`config.mk`:
```
export PLATFORM = asap7
export DESIGN_NAME = branch_resolve
export DESIGN_NICKNAME = d
export VERILOG_FILES = /design/src/rtl/branch_resolve.sv
export SDC_FILE = /design/constraint.sdc
export NUM_CORES = 1
export LEC_CHECK = 0
export BUFFER_PORTS_ARGS = -buffer_cell BUFx2_ASAP7_75t_R
export CAP_MARGIN = 0
export CELL_PAD_IN_SITES_DETAIL_PLACEMENT = 1
export CELL_PAD_IN_SITES_GLOBAL_PLACEMENT = 2
export CORE_ASPECT_RATIO = 0.6
export CORE_MARGIN = 1
export CORE_UTILIZATION = 33
export CORNER = BC
export CTS_CLUSTER_SIZE = 14
export DETAILED_ROUTE_END_ITERATION = 16
export PLACE_DENSITY_LB_ADDON = 0.2
export SLEW_MARGIN = 10
export SYNTH_ARGS = -nofsm -noshare
export SYNTH_HDL_FRONTEND = slang
export SYNTH_SLANG_ARGS = --single-unit
export TNS_END_PERCENT = 1
```
`constraint.sdc`:
```
# times in ps, capacitances in fF
create_clock -name clk -period 360 [get_ports clk]
set_clock_uncertainty 15 [all_clocks]
set_input_delay 72 -clock clk [delete_from_list [all_inputs] [get_ports clk]]
set_output_delay 72 -clock clk [all_outputs]
set_load 1 [all_outputs]
```
`src/rtl/branch_resolve.sv`:
```
// Execute-stage branch resolution: condition select, target/link generation,
// redirect handshake and post-redirect squash window. Optional stats under BRANCH_STATS_EN.
module branch_resolve #(
    parameter int XLEN         = 32,
    parameter int FLUSH_CYCLES = 2
) (
    input  logic            clk,
    input  logic            rst,
    input  logic            in_valid,
    output logic            in_ready,
    input  logic            is_branch,
    input  logic            is_jal,
    input  logic            is_jalr,
    input  logic [2:0]      funct3,
    input  logic [XLEN-1:0] pc,
    input  logic [XLEN-1:0] imm,
    input  logic [XLEN-1:0] rs1_val,
    input  logic            eq,
    input  logic            ne,
    input  logic            lt,
    input  logic            ge,
    input  logic            ltu,
    input  logic            geu,
    input  logic            kill,
    output logic            res_valid,
    output logic            res_taken,
    output logic [XLEN-1:0] res_link,
    output logic            res_illegal,
    output logic            res_misalign,
    output logic            redirect_valid,
    output logic [XLEN-1:0] redirect_pc,
    input  logic            redirect_ready,
    output logic            squash
`ifdef BRANCH_STATS_EN
    ,
    output logic [31:0]     stat_branches,
    output logic [31:0]     stat_taken,
    output logic [31:0]     stat_mispredict_free
`endif
);

    typedef enum logic [1:0] {IDLE, REDIRECT, FLUSH} state_t;

    state_t          state_q, state_d;
    logic [3:0]      cnt_q, cnt_d;
    logic            cond, f3_illegal, xfer, misalign, taken, accept;
    logic [XLEN-1:0] jalr_sum, target;

    always_comb begin
        cond       = 1'b0;
        f3_illegal = 1'b0;
        case (funct3)
            3'b000:  cond = eq;
            3'b001:  cond = ne;
            3'b100:  cond = lt;
            3'b101:  cond = ge;
            3'b110:  cond = ltu;
            3'b111:  cond = geu;
            default: f3_illegal = 1'b1;
        endcase
        jalr_sum = rs1_val + imm;
        target   = is_jalr ? {jalr_sum[XLEN-1:1], 1'b0} : pc + imm;
        xfer     = is_jal | is_jalr | (is_branch & cond);
        misalign = xfer & (target[1:0] != 2'b00);
        taken    = xfer & ~misalign;
    end

    assign in_ready       = (state_q == IDLE) & ~kill;
    assign accept         = in_valid & in_ready;
    assign redirect_valid = (state_q == REDIRECT);
    assign squash         = (state_q != IDLE);

    always_comb begin
        state_d = state_q;
        cnt_d   = cnt_q;
        if (kill) begin
            state_d = IDLE;
            cnt_d   = '0;
        end else begin
            case (state_q)
                IDLE: begin
                    if (accept && taken) state_d = REDIRECT;
                end
                REDIRECT: begin
                    if (redirect_ready) begin
                        state_d = (FLUSH_CYCLES == 0) ? IDLE : FLUSH;
                        cnt_d   = 4'(FLUSH_CYCLES);
                    end
                end
                FLUSH: begin
                    // Last squash cycle is the one where the counter reads 1.
                    if (cnt_q <= 4'd1) begin
                        state_d = IDLE;
                        cnt_d   = '0;
                    end else begin
                        cnt_d = cnt_q - 4'd1;
                    end
                end
                default: state_d = IDLE;
            endcase
        end
    end

    always_ff @(posedge clk) begin
        if (rst) begin
            state_q <= IDLE;
            cnt_q   <= '0;
        end else begin
            state_q <= state_d;
            cnt_q   <= cnt_d;
        end
    end

    // Result stage: redirect_pc only reloads on accept, which keeps it stable through REDIRECT.
    always_ff @(posedge clk) begin
        if (rst) begin
            res_valid    <= 1'b0;
            res_taken    <= 1'b0;
            res_illegal  <= 1'b0;
            res_misalign <= 1'b0;
            res_link     <= '0;
            redirect_pc  <= '0;
        end else begin
            res_valid <= accept;
            if (accept) begin
                res_taken    <= taken;
                res_illegal  <= is_branch & f3_illegal;
                res_misalign <= misalign;
                res_link     <= pc + XLEN'(4);
                redirect_pc  <= target;
            end
        end
    end

`ifdef BRANCH_STATS_EN
    function automatic logic [31:0] sat_inc(input logic [31:0] v);
        return (&v) ? v : v + 32'd1;
    endfunction

    always_ff @(posedge clk) begin
        if (rst) begin
            stat_branches        <= '0;
            stat_taken           <= '0;
            stat_mispredict_free <= '0;
        end else if (accept) begin
            if (is_branch)          stat_branches        <= sat_inc(stat_branches);
            if (taken)              stat_taken           <= sat_inc(stat_taken);
            if (is_branch && !taken) stat_mispredict_free <= sat_inc(stat_mispredict_free);
        end
    end
`endif

endmodule

```
## Word level (Yosys, flattened, before mapping)

Index checks and enable logic that the tools add are counted.

- Add/subtract/negate cells: 4
- $lt $le $gt $ge: 1
- Equality and inequality tests: 10
- Muxes and demuxes: 10
- Bitwise gates (word level): 10
- Reduce and logical (&&, ||, !) cells: 10

Operators by type and width:

| cell | count |
|---|---|
| $add A32 B32 Y32 | 2 |
| $add A32 B3 Y32 const B | 1 |
| $mux W32 | 1 |
| $eq A3 B3 Y1 const B | 4 |
| $mux W4 | 2 |
| $pmux W4 S2 | 1 |
| $and A1 B1 Y1 | 6 |
| $mux W2 | 3 |
| $pmux W1 S6 | 1 |
| $pmux W2 S3 | 1 |
| $reduce_bool A2 Y1 | 3 |
| $reduce_or A6 Y1 | 1 |
| $le A4 B1 Y1 const B | 1 |
| $ne A2 B1 Y1 const B | 2 |
| $sub A4 B1 Y4 const B | 1 |
| $eq A3 B1 Y1 const B | 1 |
| $logic_not A3 Y1 | 1 |
| $reduce_and A3 Y1 | 1 |
| $eq A2 B1 Y1 const B | 1 |
| $eq A2 B2 Y1 const B | 1 |
| $logic_not A2 Y1 | 1 |
| $ne A2 B2 Y1 const B | 1 |
| $not A1 Y1 | 2 |
| $or A1 B1 Y1 | 2 |
| other kinds (4) | 4 |

- Flip-flop bits (word level): 74
- Input bits: 113
- Output and inout port bits: 71
- Logic and storage cells: 53

## Depth between registers and ports, before layout

- Depth after elaboration: 10
- Mapped depth: 11
- Gate-level depth less buffers: 11

## Worst setup path before layout

No wires, ideal clock.

- Kind: input to register
- Start point: input pc[2]
- End point: register res_link[30]
- Setup time: 14.7 ps
- Data arrival time: 325.3 ps
- Data required time: 330.3 ps
- Setup slack: 5.0 ps
- Stages: 10
- Path buffers: 1
- Cell sequence: BUFx4f > AND5x2 > AND4x2 > AND4x1 > AND4x1 > AND4x2 > AND3x4 > AND4x1 > XNOR2x2 > AOI21x1

- Word-level cells in the longest chain between the ends: 1

Ends and longest elaborated chain:

| what | RTL line | source |
|---|---|---|
| start, declared | 15 | `input logic [XLEN-1:0] pc,` |
| $add A32 B3 Y32 | 129 | `res_link <= pc + XLEN'(4);` |
| end signal, assigned | 129 |  |
| end, declared | 27 | `output logic [XLEN-1:0] res_link,` |

Every way passes these cells.
A chain may end at the register's enable or synchronous reset.

## Worst setup path after layout

- Start point: input imm[1]
- End point: register redirect_pc[14]

- Word-level cells in the longest chain between the ends: 2
- Elaborated cells on any way between the ends: 3
- Classes of those cells: 2 x add/sub; 1 x mux

Ends and longest elaborated chain:

| what | RTL line | source |
|---|---|---|
| start, declared | 16 | `input logic [XLEN-1:0] imm,` |
| $add A32 B32 Y32 (on tied branches) | 62, 61 |  |
| $mux W32 * | 62 | `target = is_jalr ? {jalr_sum[XLEN-1:1], 1'b0} : pc + imm;` |
| end signal, assigned | 130 | `redirect_pc <= target;` |
| end, declared | 31 | `output logic [XLEN-1:0] redirect_pc,` |

Mark *: on every way between the ends. The rest lies on a longest branch, timed or not.

==> run_results.csv <==
group,metric,value,unit
outcome,status,"complete, no violations",
power_and_ir_drop,internal_power,860.8,uW
placement,routabilityCongestion,0.5813,
finish,drive_gt1_frac,0.5591,
placement,hpwlAfterDp,2.992,mm
clock_tree,cts_resized,0,
power_and_ir_drop,p_switching,409.3,uW
critical_path,crit_slowest_cell,"OR4x1",
logic_synthesis,yosysSeqAreaShare,0.1777,
timing,finalSetupViolations,0,
critical_path,critical_path_arrival,329,ps
logic_synthesis,synth_flop_cell,"DFFHQNx1",
die,ios,184,
critical_path,cp_max_fo,3,
timing,layout_setup_ws,48.00,ps
die,dieHeight,16.86,um
global_routing,first_global_vias,9039,
die,rows,54,
placement,dp_slack,2.111,ps
timing,relSlewSlack,0.6614,
global_routing,grt_usage,0.09453,
logic_synthesis,synth_nets,1133,
global_routing,grt_pass1_wl,5.228,mm
timing,rsz0062_at_grt,"no",
clock_tree,cts_hold_buf,0,
finish,syn2layout_area_growth,14.43,%
route,ant_nets,0,
route,num_vias,10090,
power_and_ir_drop,p_clk_frac,0.266,
timing,tightest_slew,108.3,ps
critical_path,cp_data_required_time,377,ps
power_and_ir_drop,powerDensity,9140,nW/um^2
clock_tree,cts_tree,"done",
route,viasPerCell,7.806,
finish,final_common_cell,"BUFx2",
clock_tree,cts_buffers,9,
critical_path,path_buf_inv,2,
die,core_area,360.6,um^2
finish,fin_area,139.0,um^2
clock_tree,cts_buffer_depth,2,
logic_synthesis,ys_ff_latch,74,
route,wire_per_inst,2.787,um
critical_path,end_kind,"register",
clock_tree,ctsHtreeMaxLevel,3,
finish,final_cell_mix,"BUFx2, AO21x1, AND2x2, INVx1, XOR2x2",
die,die_area,451.2,um^2
timing,max_freq,3205,MHz
global_routing,grt_overflow,0,
timing,post-route-period-util,0.8667,
power_and_ir_drop,pwr-share-comb,0.459,
critical_path,critPathLaunchType,"input port",
critical_path,cp_top_family,"compound AO/OA/AOI/OAI gates",
power_and_ir_drop,seqPwrFrac,0.275,
logic_synthesis,yosys_warnings,1,
run,drv_cap,0,
logic_synthesis,ys_async_sr_fraction,0,
global_routing,grt_max_degree,36,
power_and_ir_drop,ir_drop,2.710,mV
finish,antenna-diode-count,0,
clock_tree,clkLatencyLatePin,42,ps
die,die_w,26.77,um
route,drc,0,
route,firstDrtPassIters,4,
logic_synthesis,syn_area_per_cell,0.1193,um^2
logic_synthesis,synthDistinctLibCells,41,
worst_hold_path,hold_path.class,"reg -> reg",
placement,placed_cell_area,136.1,um^2
route,totalWireLength,3.601,mm
clock_tree,path_clk_slew,14,ps
clock_tree,cts_num_sinks,74,
die,initial_utilization,0.3368,
route,drt_first_iter_violations,172,
finish,layout.nets,1295,
timing,tns,0,ps
placement,numPortBuffers,183,
timing,drv_slew,0,
critical_path,crit_type,"in -> reg",
clock_tree,root_buffer,"BUFx8",
logic_synthesis,syn_area,121.4,um^2
timing,whs,25.53,ps
timing,period_needed,312.0,ps
critical_path,slowest_delay,31,ps
critical_path,crit_path_cell_trace,"BUFx2 > INVx1 > FAx1 > MAJx2 > MAJx2 > AO211x2 > AO32x1 > AO21x1 > XNOR2x2 > AO21x1 > OR4x1 > NAND3x1",
logic_synthesis,syn_inst,1018,
clock_tree,cts_setup_buffers,0,
power_and_ir_drop,p_sw_frac,0.3222,
power_and_ir_drop,leakage,0.09786,uW
timing,hold_viol,0,
-- cell type report --
| class | instances | area, um^2 |
|---|---|---|
| clock buffer | 14 | 2.799 |
| clock inverter | 1 | 0.1021 |
| fill | 2297 | 221.6 |
| inverter | 94 | 4.112 |
| multi-input combinational | 782 | 90.67 |
| sequential | 74 | 21.58 |
| tap | 108 | 3.149 |
| timing repair buffer | 219 | 16.55 |
-- layer usage --
metal	vias up	wire, um	global-route usage
M2	5610	1770	0.2623
M3	499	1379	0.1474
M5	2	140	0.02525
M6	0	0	0
M4	137	311	0.03125
M1	3837	-	-
M7	-	0	0
-- registers in the layout, summed over array words and instances (netlist names) --
name and count:
res_misalign 1, res_link 32, state_q 2, res_valid 1, redirect_pc 32, res_taken 1
res_illegal 1, cnt_q 4
-- power groups by stage --
stage / combinational [uW] / sequential, uW / clock, uW
3_5_place_dp: 584 / 359 / 0
2_1_floorplan: 460 / 356 / 0
3_3_place_gp: 584 / 358 / 0
6_report: 583 / 349 / 338
4_1_cts: 585 / 349 / 342
5_1_grt: 608 / 350 / 351
-- synthesized netlist by cell type (3+ instances only) --
cell type	number	area share
AO32x1	3	0.0029
XOR2x2	91	0.12
NAND2x1	47	0.034
OAI21x1	6	0.0058
OA31x2	3	0.0054
AO22x1	6	0.0065
NOR2x1	15	0.011
AND4x1	20	0.017
NAND3x1	5	0.0066
OA21x2	20	0.017
MAJx2	66	0.071
OR3x1	13	0.0094
AND5x1	6	0.0058
AOI211x1	11	0.016
XNOR2x2	54	0.071
BUFx2	66	0.040
DFFHQNx1	74	0.18
OR2x2	19	0.014
OA211x2	54	0.052
AOI21x1	28	0.027
AND2x2	110	0.079
AOI221x1	3	0.0050
AO221x1	20	0.024
AO21x1	113	0.081
AO211x2	3	0.0058
AND3x1	48	0.035
INVx1	94	0.034
-- metrics by stage --
step | power [uW] | cells | utilization
after global routing | 1309 | 1292 | 0.3854
final | 1270 | 1292 | 0.3854
after CTS | 1276 | 1292 | 0.3854
after floorplan | 816.7 | 1018 | -
after global placement | 942.4 | 1277 | 0.3773
after detailed placement | 942.1 | 1277 | 0.3773
-- worst paths after layout --
check,start,slack [ps],cells past startpoint,end
min,redirect_pc[6]$_SDFFE_PP0P_,26,1,redirect_pc[6]$_SDFFE_PP0P_
max reg2reg,state_q[1]$_SDFFE_PP0P_,106,9,redirect_pc[29]$_SDFFE_PP0P_
max,imm[1],48,12,redirect_pc[14]$_SDFFE_PP0P_
min reg2reg,redirect_pc[6]$_SDFFE_PP0P_,26,1,redirect_pc[6]$_SDFFE_PP0P_
-- cells by family (layout without fill, tap and decap cells) --
family                   after synthesis  count (layout)  share of synthesized area
AND/OR/NAND/NOR                      292             292                     0.2227
AO/OA/AOI/OAI                        276             276                     0.2563
buffers and inverters                162             328                    0.07564
XOR/XNOR                             146             146                     0.1929
flip-flops                            74              74                     0.1777
adder cells (fa/ha/maj)               68              68                    0.07468
Power figures use the tool's default switching activity.
